<file path="config.mk">
export PLATFORM = ihp-sg13g2
export DESIGN_NAME = ref_rd_ctrl_flat
export DESIGN_NICKNAME = d
export VERILOG_FILES = /design/src/rtl/ref_mem_pkg.sv /design/src/rtl/ref_rd_ctrl_if.sv /design/src/rtl/ref_tag_pipe.sv /design/src/rtl/ref_rd_ctrl.sv /design/src/flat_wrapper.sv
export SDC_FILE = /design/constraint.sdc
export NUM_CORES = 1
export LEC_CHECK = 0
export ABC_AREA = 1
export BUFFER_PORTS_ARGS = -buffer_cell sg13g2_buf_4
export CORE_ASPECT_RATIO = 0.6
export CORE_MARGIN = 20
export CORE_UTILIZATION = 30
export DETAILED_ROUTE_END_ITERATION = 10
export PLACE_DENSITY = 0.48
export RECOVER_POWER = 100
export REMOVE_ABC_BUFFERS = 1
export SLEW_MARGIN = 5
export SYNTH_ARGS = -nofsm -noshare
export SYNTH_HDL_FRONTEND = slang
export SYNTH_HIERARCHICAL = 1
export SYNTH_SLANG_ARGS = --single-unit
</file>
<file path="constraint.sdc">
create_clock -name clk -period 1.35 [get_ports clk]
set_clock_uncertainty 0.2 [all_clocks]
set_input_delay 0.0675 -clock clk [delete_from_list [all_inputs] [get_ports clk]]
set_output_delay 0.0675 -clock clk [all_outputs]
set_load 0.01 [all_outputs]
</file>
<file path="src/rtl/ref_mem_pkg.sv">
// Shared constants and types for the reference-memory read path.
// Tag layout and address wrap are used by every memory reader.
package ref_mem_pkg;

   localparam int DEPTH  = 96;
   localparam int ADDR_W = 7;
   localparam int ROWS   = 8;
   localparam int ROW_W  = 4;
   localparam int RD_LAT = 2;

   localparam logic [ROW_W-1:0] SEL_8ROW = '0;

   typedef enum logic [1:0] {
      IDLE,
      ISSUE,
      DRAIN,
      DONE
   } state_e;

   typedef struct packed {
      logic              valid;
      logic [ADDR_W-1:0] addr;
      logic [ROW_W-1:0]  row;
   } tag_t;

   function automatic logic [ADDR_W-1:0] addr_inc(
      input logic [ADDR_W-1:0] a
   );
      return (a == ADDR_W'(DEPTH - 1)) ? '0 : a + ADDR_W'(1);
   endfunction

endpackage

</file>
<file path="src/rtl/ref_rd_ctrl_if.sv">
// Command/status bundle between the read scheduler and its users.
// The slave side is the scheduler; the master side drives requests.
interface ref_rd_ctrl_if;
   import ref_mem_pkg::*;

   logic              start;
   logic              mode;
   logic [ADDR_W-1:0] base_addr;
   logic [ADDR_W-1:0] len;
   logic              stall;
   logic              load_done;

   logic [ADDR_W-1:0] rd_address;
   logic              rd8R_en;
   logic [ROW_W-1:0]  rdR_sel;
   logic              out_valid;
   logic [ADDR_W-1:0] out_addr;
   logic [ROW_W-1:0]  out_row;
   logic              busy;
   logic              done;

   modport master (
      output start, mode, base_addr, len, stall, load_done,
      input  rd_address, rd8R_en, rdR_sel,
      input  out_valid, out_addr, out_row, busy, done
   );

   modport slave (
      input  start, mode, base_addr, len, stall, load_done,
      output rd_address, rd8R_en, rdR_sel,
      output out_valid, out_addr, out_row, busy, done
   );

endinterface

</file>
<file path="src/rtl/ref_tag_pipe.sv">
// Fixed-latency tag shift register; its tail lines up with the
// memory output so consumers know what each data beat is.
module ref_tag_pipe
   import ref_mem_pkg::*;
#(
   parameter int LAT = RD_LAT
) (
   input  logic clk,
   input  logic rst,
   input  tag_t push_i,
   output tag_t tail_o
);

   tag_t pipe_q [LAT];

   always_ff @(posedge clk or posedge rst) begin
      if (rst) begin
         for (int i = 0; i < LAT; i++) begin
            pipe_q[i] <= '0;
         end
      end else begin
         pipe_q[0] <= push_i;
         for (int i = 1; i < LAT; i++) begin
            pipe_q[i] <= pipe_q[i-1];
         end
      end
   end

   assign tail_o = pipe_q[LAT-1];

endmodule

</file>
<file path="src/rtl/ref_rd_ctrl.sv">
// Read scheduler for the banked reference memory: burst or per-row
// sweeps, with a tag stream aligned to the memory read latency.
module ref_rd_ctrl
   import ref_mem_pkg::*;
(
   input  logic         clk,
   input  logic         rst,
   ref_rd_ctrl_if.slave bus
);

   localparam int DRN_W = $clog2(RD_LAT + 1);

   state_e            state_q, state_d;
   logic              mode_q, mode_d;
   logic [ADDR_W-1:0] addr_cnt_q, addr_cnt_d;
   logic [ADDR_W-1:0] remain_q, remain_d;
   logic [ROW_W-1:0]  row_cnt_q, row_cnt_d;
   logic [DRN_W-1:0]  drain_q, drain_d;

   logic [ADDR_W-1:0] rd_address_q, rd_address_d;
   logic              rd_en_q, rd_en_d;
   logic [ROW_W-1:0]  rd_sel_q, rd_sel_d;
   logic              busy_q, busy_d;
   logic              done_q, done_d;

   logic              row_wrap;
   logic              last_issue;

   tag_t              push;
   tag_t              tail;

   always_comb begin
      state_d      = state_q;
      mode_d       = mode_q;
      addr_cnt_d   = addr_cnt_q;
      remain_d     = remain_q;
      row_cnt_d    = row_cnt_q;
      drain_d      = drain_q;
      rd_address_d = rd_address_q;
      rd_en_d      = 1'b0;
      rd_sel_d     = SEL_8ROW;
      done_d       = 1'b0;

      // A burst read finishes its word at once; a sweep only after row 8
      row_wrap   = !mode_q || (row_cnt_q == ROW_W'(ROWS));
      last_issue = row_wrap && (remain_q == ADDR_W'(1));

      unique case (state_q)
         IDLE: begin
            if (bus.start && bus.load_done) begin
               state_d    = ISSUE;
               mode_d     = bus.mode;
               addr_cnt_d = bus.base_addr;
               remain_d   = (bus.len == '0) ? ADDR_W'(1) : bus.len;
               row_cnt_d  = ROW_W'(1);
            end
         end
         ISSUE: begin
            if (!bus.stall) begin
               rd_en_d      = 1'b1;
               rd_address_d = addr_cnt_q;
               rd_sel_d     = mode_q ? row_cnt_q : SEL_8ROW;
               if (row_wrap) begin
                  addr_cnt_d = addr_inc(addr_cnt_q);
                  remain_d   = remain_q - ADDR_W'(1);
                  row_cnt_d  = ROW_W'(1);
               end else begin
                  row_cnt_d  = row_cnt_q + ROW_W'(1);
               end
               if (last_issue) begin
                  state_d = DRAIN;
                  drain_d = DRN_W'(RD_LAT - 1);
               end
            end
         end
         DRAIN: begin
            if (drain_q == '0) begin
               state_d = DONE;
               done_d  = 1'b1;
            end else begin
               drain_d = drain_q - DRN_W'(1);
            end
         end
         DONE: begin
            state_d = IDLE;
         end
         default: begin
            state_d = IDLE;
         end
      endcase

      busy_d = (state_d == ISSUE) || (state_d == DRAIN);
   end

   always_ff @(posedge clk or posedge rst) begin
      if (rst) begin
         state_q      <= IDLE;
         mode_q       <= 1'b0;
         addr_cnt_q   <= '0;
         remain_q     <= '0;
         row_cnt_q    <= '0;
         drain_q      <= '0;
         rd_address_q <= '0;
         rd_en_q      <= 1'b0;
         rd_sel_q     <= '0;
         busy_q       <= 1'b0;
         done_q       <= 1'b0;
      end else begin
         state_q      <= state_d;
         mode_q       <= mode_d;
         addr_cnt_q   <= addr_cnt_d;
         remain_q     <= remain_d;
         row_cnt_q    <= row_cnt_d;
         drain_q      <= drain_d;
         rd_address_q <= rd_address_d;
         rd_en_q      <= rd_en_d;
         rd_sel_q     <= rd_sel_d;
         busy_q       <= busy_d;
         done_q       <= done_d;
      end
   end

   // Idle cycles push an all-zero tag so the output side reads clean
   assign push = rd_en_q
               ? tag_t'{valid: 1'b1, addr: rd_address_q, row: rd_sel_q}
               : tag_t'('0);

   ref_tag_pipe #(
      .LAT (RD_LAT)
   ) u_tag_pipe (
      .clk    (clk),
      .rst    (rst),
      .push_i (push),
      .tail_o (tail)
   );

   assign bus.rd_address = rd_address_q;
   assign bus.rd8R_en    = rd_en_q;
   assign bus.rdR_sel    = rd_sel_q;
   assign bus.out_valid  = tail.valid;
   assign bus.out_addr   = tail.addr;
   assign bus.out_row    = tail.row;
   assign bus.busy       = busy_q;
   assign bus.done       = done_q;

endmodule
</file>
<file path="src/flat_wrapper.sv">
// flat-port wrapper written by rule: the top's interface ports become plain ports
module ref_rd_ctrl_flat import ref_mem_pkg::*;
  (clk, rst, bus_start, bus_mode, bus_base_addr, bus_len, bus_stall, bus_load_done, bus_rd_address, bus_rd8R_en, bus_rdR_sel, bus_out_valid, bus_out_addr, bus_out_row, bus_busy, bus_done);
  ref_rd_ctrl_if bus_i ();
  input  logic clk;
  input  logic rst;
  input wire logic [$bits(bus_i.start)-1:0] bus_start;
  input wire logic [$bits(bus_i.mode)-1:0] bus_mode;
  input wire logic [$bits(bus_i.base_addr)-1:0] bus_base_addr;
  input wire logic [$bits(bus_i.len)-1:0] bus_len;
  input wire logic [$bits(bus_i.stall)-1:0] bus_stall;
  input wire logic [$bits(bus_i.load_done)-1:0] bus_load_done;
  output wire logic [$bits(bus_i.rd_address)-1:0] bus_rd_address;
  output wire logic [$bits(bus_i.rd8R_en)-1:0] bus_rd8R_en;
  output wire logic [$bits(bus_i.rdR_sel)-1:0] bus_rdR_sel;
  output wire logic [$bits(bus_i.out_valid)-1:0] bus_out_valid;
  output wire logic [$bits(bus_i.out_addr)-1:0] bus_out_addr;
  output wire logic [$bits(bus_i.out_row)-1:0] bus_out_row;
  output wire logic [$bits(bus_i.busy)-1:0] bus_busy;
  output wire logic [$bits(bus_i.done)-1:0] bus_done;
  assign bus_i.start = bus_start;
  assign bus_i.mode = bus_mode;
  assign bus_i.base_addr = bus_base_addr;
  assign bus_i.len = bus_len;
  assign bus_i.stall = bus_stall;
  assign bus_i.load_done = bus_load_done;
  assign bus_rd_address = bus_i.rd_address;
  assign bus_rd8R_en = bus_i.rd8R_en;
  assign bus_rdR_sel = bus_i.rdR_sel;
  assign bus_out_valid = bus_i.out_valid;
  assign bus_out_addr = bus_i.out_addr;
  assign bus_out_row = bus_i.out_row;
  assign bus_busy = bus_i.busy;
  assign bus_done = bus_i.done;
  ref_rd_ctrl u_core (.clk(clk), .rst(rst), .bus(bus_i));
endmodule
</file>
==> results of run 1 <==
-- final timing paths --
kind,from,endpoint,cells past startpoint
max in group asynchronous,rst,u_core/remain_q[3],4
min in group asynchronous,rst,u_core/u_tag_pipe/pipe_q[15],3
setup reg to reg,u_core/state_q[1],u_core/addr_cnt_q[2],8
setup / recovery,u_core/state_q[1],u_core/addr_cnt_q[2],8
hold reg to reg,u_core/bus.rdR_sel[0],u_core/u_tag_pipe/pipe_q[12],2
hold / removal,u_core/bus.rdR_sel[0],u_core/u_tag_pipe/pipe_q[12],2
-- layout by cell type, fill, tap and decap left out --
cell type and n:
nand3b_1 2, buf_1 31, a21oi_2 1, o21ai_1 22, buf_8 1, and3_1 1
buf_2 6, a21oi_1 12, nand2_1 47, dlygate4sd2_1 13, and2_1 1, dlygate4sd3_1 31
mux2_1 4, inv_2 2, nor2_2 1, nor2b_1 4, nand2b_2 1, nand3_1 10
nor2_1 32, inv_1 39, dfrbpq_1 61, nand2_2 1, buf_16 16, a22oi_1 3
nand4_1 2, buf_4 18, nand2b_1 3, nor3_1 2
-- power by group --
group | switching [mW] | internal, mW | total (mW)
combinational | 0.785 | 0.691 | 1.48
clock | 0.652 | 1.77 | 2.43
sequential | 0.198 | 3.28 | 3.48
total | 1.64 | 5.75 | 7.39
-- layout make-up --
cell class	count	share of cell area [%]
clock buffer	17	11.6
sequential	61	46.1
timing repair buffer	99	19.1
inverter	38	3.25
multi-input combinational	149	19.7
clock inverter	3	0.252
-- worst max-delay path, delay by kind of cell, from the launching register on --
kind                   cells  cell delay (ns)
and+or+nand+nor            5             0.49
buffers and inverters      3             0.27
DFF                        1             0.18
-- per-layer routing --
layer   up-vias  share of wire (%)  track usage, %
Metal1     1074                  -               -
Metal2      795                 49            9.07
Metal3       10                 51            7.78
Metal4        0               0.51               0
Metal5        -                  0               0
-- what timing repair did --
item / 4_1_cts / 5_1_grt
setup buffers: 0 / 1
endpoints found under the hold margin: 49 / 0
gates resized for setup: 0 / 4
setup endpoints to repair: 0 / 10
hold buffers: 32 / 0
-- logic make-up (layout without fill, tap and decap cells) --
kind of cell           after synthesis  count (layout)  synth area share [%]
DFF                                 61              61                  64.7
AOI/OAI and AO/OA                   38              38                  7.58
and+or+nand+nor                    107             107                  18.5
muxes                                4               4                  1.57
buffers and inverters               56             157                  7.59
-- state kept, by name, summed over array words and instances (netlist names) --
name and count:
u_core/u_tag_pipe/pipe_q 12, u_core/u_tag_pipe/tail_o 12, u_core/addr_cnt_q 7, u_core/bus.rd_address 7
u_core/remain_q 7, u_core/bus.rdR_sel 4, u_core/row_cnt_q 4, u_core/drain_q 2
u_core/state_q 2, u_core/bus.busy 1, u_core/bus.done 1, u_core/bus.rd8R_en 1
u_core/mode_q 1
-- through the flow --
step	setup TNS, ns	setup slack [ns]
floorplan	-1.36	-0.137
global placement	0	0.100
detailed placement	0	0.0396
CTS	0	0.0353
global route	0	0.00962
finish	0	0.106
==> results_dict.tcl, run 1 <==
set metrics [dict create \
    status "finished, violations left" \
    violations "fanout limit" \
    ys_top_cells_by_area "dfrbpq_1 65%, nand2_1 7.2%, nor2_1 5.0%" \
    syn_inst 266 \
    utilization_pct 44.7 \
    grt_pass1_vias 1985 \
    syn_area_mm2 0.00462 \
    synthDistinctLibCells 23 \
    metal3_length_mm 4.09 \
    register_area_mm2 0.00299 \
    synth_top_area_cell "dfrbpq_1" \
    tightest_slew_ns 0.249 \
    whs_ns 0.0580 \
    critPathMaxStageDelay_ns 0.18 \
    clk_latency_ns 0.29 \
    ant_nets 0 \
    cts_sinks 61 \
    htree_num_levels 4 \
    layout-drive-gt1-share_pct 12.8 \
    drt_iter0_markers 88 \
    critPathLaunchType "flop" \
    initial_core_util_pct 31.8 \
    syn_area_per_cell_um2 17.4 \
    die_h_um 136 \
    dpl.cell_count 315 \
    routed_via_density 5.12 \
    worst-path-max-fanout 8 \
    grt_max_degree 17 \
    vias 1879 \
    p_leak_nw 552 \
    nFillCells 856 \
    syn2layout_area_growth_pct 40.4 \
    fin_area_mm2 0.00648 \
    stdcell_count 367 \
    fin_crit_sh_pct 92.1 \
    hold_viol 0 \
    firstDrtPassIters 4 \
    setup_violations 0 \
    synth_commonest_cells "61 x dfrbpq_1, 46 x nand2_1, 36 x inv_1, 32 x nor2_1, 22 x o21ai_1" \
    diodes 0 \
    cts-root-buf "buf_8" \
    crit_type "reg2reg" \
    metal2_length_mm 3.89 \
    drc_errors 0 \
    io_buffers 45 \
    core_mm2 0.0145 \
    yosysWarnings 5 \
    hold_path_class "reg2reg" \
    taps 0 \
    seq_area_frac_synth_pct 64.7 \
    floorplan.rows 24 \
    cp_cell_sequence "inv_1, nand4_1, nand2_2, nand2b_2, inv_2, buf_2, nand3_1, nor2b_1" \
    die-area_mm2 0.0272 \
    powerDensity_mw_per_mm2 1140 \
    overflow 0 \
    max_freq_mhz 804 \
    tritoncts "done" \
    wl_metal4_um 41 \
    power_mw 7.39 \
    synth.most_common_cell "dfrbpq_1" \
    place_congestion 0.486 \
    grtUsageTotal_pct 4.18 \
    synthFlopType "dfrbpq_1" \
    slew_headroom_pct 90.1 \
    crit_required_ns 1.33 \
    layout_min_cycle_time_ns 1.24 \
    antenna_found_initial 0 \
    die_w_um 200 \
    drv_fanout 1 \
    reg2reg_slack_ns 0.11 \
    dp_hpwl_mm 5.96 \
    crit_arrival_ns 1.22 \
    avgRoutedWirePerCell_um 21.8 \
    multi_input_area_mm2 0.00128 \
    cts_buffers 17 \
    clk_transition_reported_paths_ns 0.03 \
    critical_path.slowest_cell "dfrbpq_1" \
    synth_seq_cells 61 \
    wl_mm 8.02 \
    grt_pass1_wl_mm 12.3 \
    max_cap_viol_count 0 \
    netlist.area_leader.share_pct 64.7 \
    ir_drop_v 0.0243 \
    drv_slew 0 \
    placed_area_mm2 0.00530 \
    endpoint_kind "flop" \
    io-pin-count 46 \
    rsz0062_at_grt "false" \
    clockBufferDepth 2 \
    fin_nets 386 \
]
Power figures use the tool's default switching activity.
==> run 2, diff against run 1 <==
==> constraint.sdc (replaced) <==
create_clock -name clk -period 1.2 [get_ports clk]
set_clock_uncertainty 0.2 [all_clocks]
set_input_delay 0.06 -clock clk [delete_from_list [all_inputs] [get_ports clk]]
set_output_delay 0.06 -clock clk [all_outputs]
set_load 0.01 [all_outputs]
==> run 2 against run 1 <==
  * The flow finishes with violations (fanout limit, setup timing)
  * Largest cell class unchanged
  * Power increased by 15%
  * Final cell count rose by 3.8%
  * Global-route usage increased by 0.13 points
  * Critical path type unchanged
  * Sequential power increased by 12%
  * Utilization increased by 1.5 points
  * Sequential share of layout area is 1.5 points lower
==> results_dict.tcl, run 2 (synthesized netlist as in run 1, its figures left out) <==
set metrics [dict create \
    avgRoutedWirePerCell_um 21.5 \
    stdcell_count 381 \
    grt_pass1_vias 2063 \
    ir_drop_v 0.0112 \
    critical_path.slowest_cell "dfrbpq_1" \
    crit_arrival_ns 1.17 \
    clockBufferDepth 2 \
    layout-drive-gt1-share_pct 15.7 \
    cp_num_buf_inv 4 \
    cts-root-buf "buf_8" \
    routed_via_density 4.98 \
    fin_crit_sh_pct 100 \
    drt_iter0_markers 91 \
    syn2layout_area_growth_pct 45.2 \
    cts_sinks 61 \
    endpoint_kind "flop" \
    hold_viol 0 \
    drv_slew 0 \
    dp_hpwl_mm 5.85 \
    drc_errors 0 \
    status "finished, violations left" \
    layout_min_cycle_time_ns 1.20 \
    die_h_um 136 \
    rsz0062_at_grt "true" \
    powerDensity_mw_per_mm2 1270 \
    antenna_found_initial 0 \
    worst-path-max-fanout 7 \
    crit_type "reg2reg" \
    switching_share_pct 22.2 \
    utilization_pct 46.2 \
    io-pin-count 46 \
    fin_nets 400 \
    cp_cell_sequence "inv_2, nor2_2, buf_2, inv_1, buf_2, a21oi_1, nand3b_1, a21oi_1" \
    overflow 0 \
    io_buffers 45 \
    intPower_mw 6.62 \
    grt_max_degree 17 \
    tightest_slew_ns 0.223 \
    clk_latency_ns 0.29 \
    max_freq_mhz 831 \
    whs_ns 0.0579 \
    setup_ws_ns -0.00364 \
    dpl.cell_count 326 \
    tritoncts "done" \
    die-area_mm2 0.0272 \
    grt_pass1_wl_mm 12.8 \
    diodes 0 \
    fin_tns_setup_ns -0.00369 \
    drv_fanout 1 \
    clk_transition_reported_paths_ns 0.03 \
    pwr-share-seq_pct 45.9 \
    final_common_cell "dfrbpq_1" \
    die_w_um 200 \
    multi_input_area_mm2 0.00130 \
    register_area_mm2 0.00299 \
    hold_path_class "reg2reg" \
    setup_violations 2 \
    htree_num_levels 4 \
    place_congestion 0.488 \
    taps 0 \
    power.switching_mw 1.89 \
    vias 1897 \
    wl_mm 8.19 \
    nFillCells 847 \
    path_delay_family "buffers and inverters" \
    crit_required_ns 1.17 \
    final_cell_mix "60 x dfrbpq_1, 44 x nand2_1, 38 x inv_1" \
    floorplan.rows 24 \
    max_cap_viol_count 0 \
    p_leak_nw 542 \
    initial_core_util_pct 31.8 \
    critPathMaxStageDelay_ns 0.18 \
    core_mm2 0.0145 \
    p_clk_share_pct 32.0 \
    firstDrtPassIters 4 \
    violations "fanout limit, setup timing" \
    slew_headroom_pct 91.1 \
    grtUsageTotal_pct 4.31 \
    comb_power_share_pct 22.1 \
    power_mw 8.51 \
    cts_buffers 17 \
    critPathLaunchType "flop" \
    ant_nets 0 \
]
==> run 2: changes by cell type in the layout (fill, tap and decap cells not counted), moves of 3 or more <==
cell | before | now
buf_1 | 31 | 36
dlygate4sd2_1 | 13 | 18
buf_8 | 1 | 4
nand2_1 | 47 | 44
nand2_2 | 1 | 4
nor2_1 | 32 | 29
nor2_2 | 1 | 4
==> run 2: area by class of cell <==
class,instances,area share [%]
Multi-Input combinational cell,149,19.5
Inverter,38,3.22
Timing Repair Buffer,113,21.3
Clock inverter,3,0.244
Sequential cell,61,44.6
Clock buffer,17,11.2
==> run 2: through the flow <==
| step | area [um2] | worst slack, ns |
|---|---|---|
| floorplan | 4480 | -0.287 |
| global placement | 5420 | 0.0177 |
| detailed placement | 5420 | 0.00995 |
| CTS | 6700 | -0.00117 |
| global route | 6700 | -0.0684 |
| finish | 6700 | -0.00364 |
==> run 2: power groups by stage <==
stage	clock (mW)	combinational [mW]	sequential (mW)
3_3_place_gp	0	1.71	3.95
5_1_grt	2.84	2.11	3.97
4_1_cts	2.77	1.88	3.93
6_report	2.72	1.88	3.91
3_5_place_dp	0	1.71	3.95
2_1_floorplan	0	0.896	3.95
==> run 2: path summary, 6_finish.rpt <==
check	start	endpoint	slack (ns)	cells past startpoint
setup / recovery	u_core/state_q[0]	u_core/addr_cnt_q[5]	-0.004	8
hold / removal	u_core/bus.rdR_sel[2]	u_core/u_tag_pipe/pipe_q[14]	0.06	2
setup reg to reg	u_core/state_q[0]	u_core/addr_cnt_q[5]	-0.004	8
hold reg to reg	u_core/bus.rdR_sel[2]	u_core/u_tag_pipe/pipe_q[14]	0.06	2
max in group asynchronous	rst	u_core/bus.rdR_sel[1]	0.05	5
min in group asynchronous	rst	u_core/bus.rdR_sel[3]	0.42	3
==> run 2: per-layer routing <==
layer	vias to the layer above	GRT usage (%)	wire (um)
Metal1	1099	-	-
Metal2	791	9.65	4100
Metal3	7	7.79	4030
Metal4	0	0	52
Metal5	-	0	0
==> run 2: worst reg2reg max path, stage delays in order, from the launching register on <==
cell	delay (ns)
dfrbpq_1	0.18
inv_2	0.04
nor2_2	0.09
buf_2	0.13
inv_1	0.05
buf_2	0.11
a21oi_1	0.10
nand3b_1	0.10
a21oi_1	0.08
==> run 2: timing repair <==
item / 4_1_cts / 5_1_grt
gates resized for setup: 0 / 18
pin swaps: 1 / 8
setup endpoints to repair: 3 / 19
endpoints found under the hold margin: 62 / 0
hold buffers: 31 / 0
setup buffers: 1 / 4
==> run 3, diff against run 2 <==
--- a/config.mk
+++ b/config.mk
@@ -11,7 +11,7 @@
 export CORE_MARGIN = 20
 export CORE_UTILIZATION = 30
 export DETAILED_ROUTE_END_ITERATION = 10
-export PLACE_DENSITY = 0.48
+export PLACE_DENSITY = 0.5
 export RECOVER_POWER = 100
 export REMOVE_ABC_BUFFERS = 1
 export SLEW_MARGIN = 5
==> constraint.sdc (replaced) <==
create_clock -name clk -period 1 [get_ports clk]
set_clock_uncertainty 0.2 [all_clocks]
set_input_delay 0.05 -clock clk [delete_from_list [all_inputs] [get_ports clk]]
set_output_delay 0.05 -clock clk [all_outputs]
set_load 0.01 [all_outputs]
==> run 3 against run 2 <==
  * Largest power group unchanged
  * Maximum frequency rose by 1.2%
  * Sequential cell count did not move
  * Critical path type unchanged
  * The flow finishes with violations (hold timing, fanout limit, setup timing)
  * Clock power up 21%
  * Die area unchanged
  * Global-route usage up 0.33 points
==> results_dict.tcl, run 3 (synthesized netlist as in run 1, its figures left out) <==
set metrics [dict create \
    clk_latency_ns 0.29 \
    p_clk_share_pct 30.7 \
    diodes 0 \
    p_leak_nw 520 \
    metal3_usage_pct 8.47 \
    tritoncts "done" \
    die-area_mm2 0.0272 \
    htree_num_levels 4 \
    wl_mm 8.84 \
    power.switching_mw 2.51 \
    ant_nets 0 \
    fin_crit_sh_pct 119 \
    grtUsageTotal_pct 4.64 \
    comb_power_share_pct 25.9 \
    ir_drop_v 0.00853 \
    ctsHoldBuffers 28 \
    crit_arrival_ns 1.16 \
    taps 0 \
    dp_hpwl_mm 6.28 \
    tightest_slew_ns 0.215 \
    setup_violations 74 \
    overflow 0 \
    hold_viol 4 \
    place_ws_ns -0.257 \
    pwr-share-seq_pct 43.4 \
    slew_headroom_pct 91.4 \
    max_freq_mhz 841 \
    powerDensity_mw_per_mm2 1520 \
    power_mw 10.8 \
    endpoint_kind "flop" \
    io_buffers 45 \
    placed_area_mm2 0.00568 \
    setup_ws_ns -0.189 \
    use_metal4_pct 0 \
    critPathLaunchType "flop" \
    hold_path_class "in2reg" \
    cts-root-buf "buf_8" \
    firstDrtPassIters 3 \
    clockBufferDepth 2 \
    final_common_cell "buf_1" \
    cts_buffers 17 \
    regToRegEndpoint "u_core/remain_q[4]" \
    floorplan.rows 24 \
    crit_required_ns 0.97 \
    clk_transition_reported_paths_ns 0.03 \
    syn2layout_area_growth_pct 53.5 \
    io-pin-count 46 \
    final_cell_mix "77 x buf_1, 60 x dfrbpq_1, 37 x nand2_1" \
    violations "hold timing, fanout limit, setup timing" \
    crit_type "reg2reg" \
    drt_iter0_markers 74 \
    drc_errors 0 \
    core_mm2 0.0145 \
    fin_area_mm2 0.00709 \
    drv_slew 0 \
    grt_max_degree 17 \
    max_cap_viol_count 0 \
    cts_sinks 61 \
    switching_share_pct 23.4 \
    timing.rr.start "u_core/state_q[0]" \
    busiest_layer "Metal2" \
    die_w_um 200 \
    layout_min_cycle_time_ns 1.19 \
    holdPathStages 4 \
    min-delay-start "bus_start" \
    grt_pass1_vias 2304 \
    routed_via_density 4.92 \
    rsz0062_at_grt "true" \
    status "finished, violations left" \
    metal2_usage_pct 10.3 \
    place_congestion 0.487 \
    drv_fanout 1 \
    hold_end "u_core/mode_q" \
    antenna_found_initial 0 \
    reg2reg_slack_ns -0.19 \
    worst-path-max-fanout 8 \
    whs_ns -0.0584 \
    die_h_um 136 \
    vias 2072 \
    initial_core_util_pct 31.8 \
    fin_nets 440 \
    utilization_pct 48.9 \
    avgRoutedWirePerCell_um 21.0 \
    grt_pass1_wl_mm 13.7 \
    layout-drive-gt1-share_pct 23.5 \
    intPower_mw 8.24 \
    r2r_cells 9 \
]
[run 3: cell type report]
cell class | count | area, um2
Fill cell | 849 | 7420
Sequential cell | 61 | 2990
Timing Repair Buffer | 153 | 1710
Multi-Input combinational cell | 149 | 1400
Clock buffer | 17 | 749
Inverter | 38 | 223
Clock inverter | 3 | 16.3
[run 3: worst max path at each step]
stage                 startpoint                    to  slack, ns  depth (start not counted)
3_3_place_gp   u_core/state_q[0]    u_core/remain_q[2]      -0.26                          9
4_1_cts        u_core/state_q[0]  u_core/addr_cnt_q[5]      -0.18                          8
2_1_floorplan  u_core/state_q[0]    u_core/remain_q[1]      -0.49                          8
3_5_place_dp   u_core/state_q[0]  u_core/addr_cnt_q[5]      -0.26                          8
6_report       u_core/state_q[0]    u_core/remain_q[4]      -0.19                          9
5_1_grt        u_core/state_q[0]    u_core/remain_q[4]      -0.25                          9
[run 3: timing repair]
item / CTS / global route
cloned: 0 / 0
gates resized for setup: 46 / 17
setup buffers: 8 / 5
endpoints found under the hold margin: 52 / 2
setup endpoints to repair: 34 / 38
pin swaps: 13 / 8
[run 3: worst max-delay path, cell delays in order, from the launching register on]
cell and delay [ns]:
dfrbpq_1 0.19, inv_2 0.04, nor2_2 0.09, nand2_2 0.08, a21oi_2 0.08, nand2b_2 0.14
inv_4 0.07, o21ai_1 0.08, nand2_1 0.08, nand2_1 0.04
[run 3: power by group through the flow]
stage                     logic [mW]  registers [mW]  clock network, mW
after floorplan                 1.07            4.74                  0
after global placement          2.31            4.69                  0
after detailed placement        2.31            4.70                  0
after CTS                       2.86            4.70               3.35
after global routing            3.10            4.73               3.46
final                           2.78            4.67               3.30
[run 3: through the flow]
stage | hold slack [ns] | instances | setup TNS (ns)
floorplan | -0.0419 | 248 | -12.72
global placement | -0.0163 | 362 | -4.56
detailed placement | -0.0158 | 362 | -4.96
CTS | -0.0690 | 418 | -3.41
global route | -0.0372 | 421 | -10.47
finish | -0.0584 | 421 | -7.25
[run 3: metal layers]
layer	up-vias	wire length, um
Metal2	884	4490
Metal3	2	4350
Metal5	-	0
Metal1	1186	-
Metal4	0	7
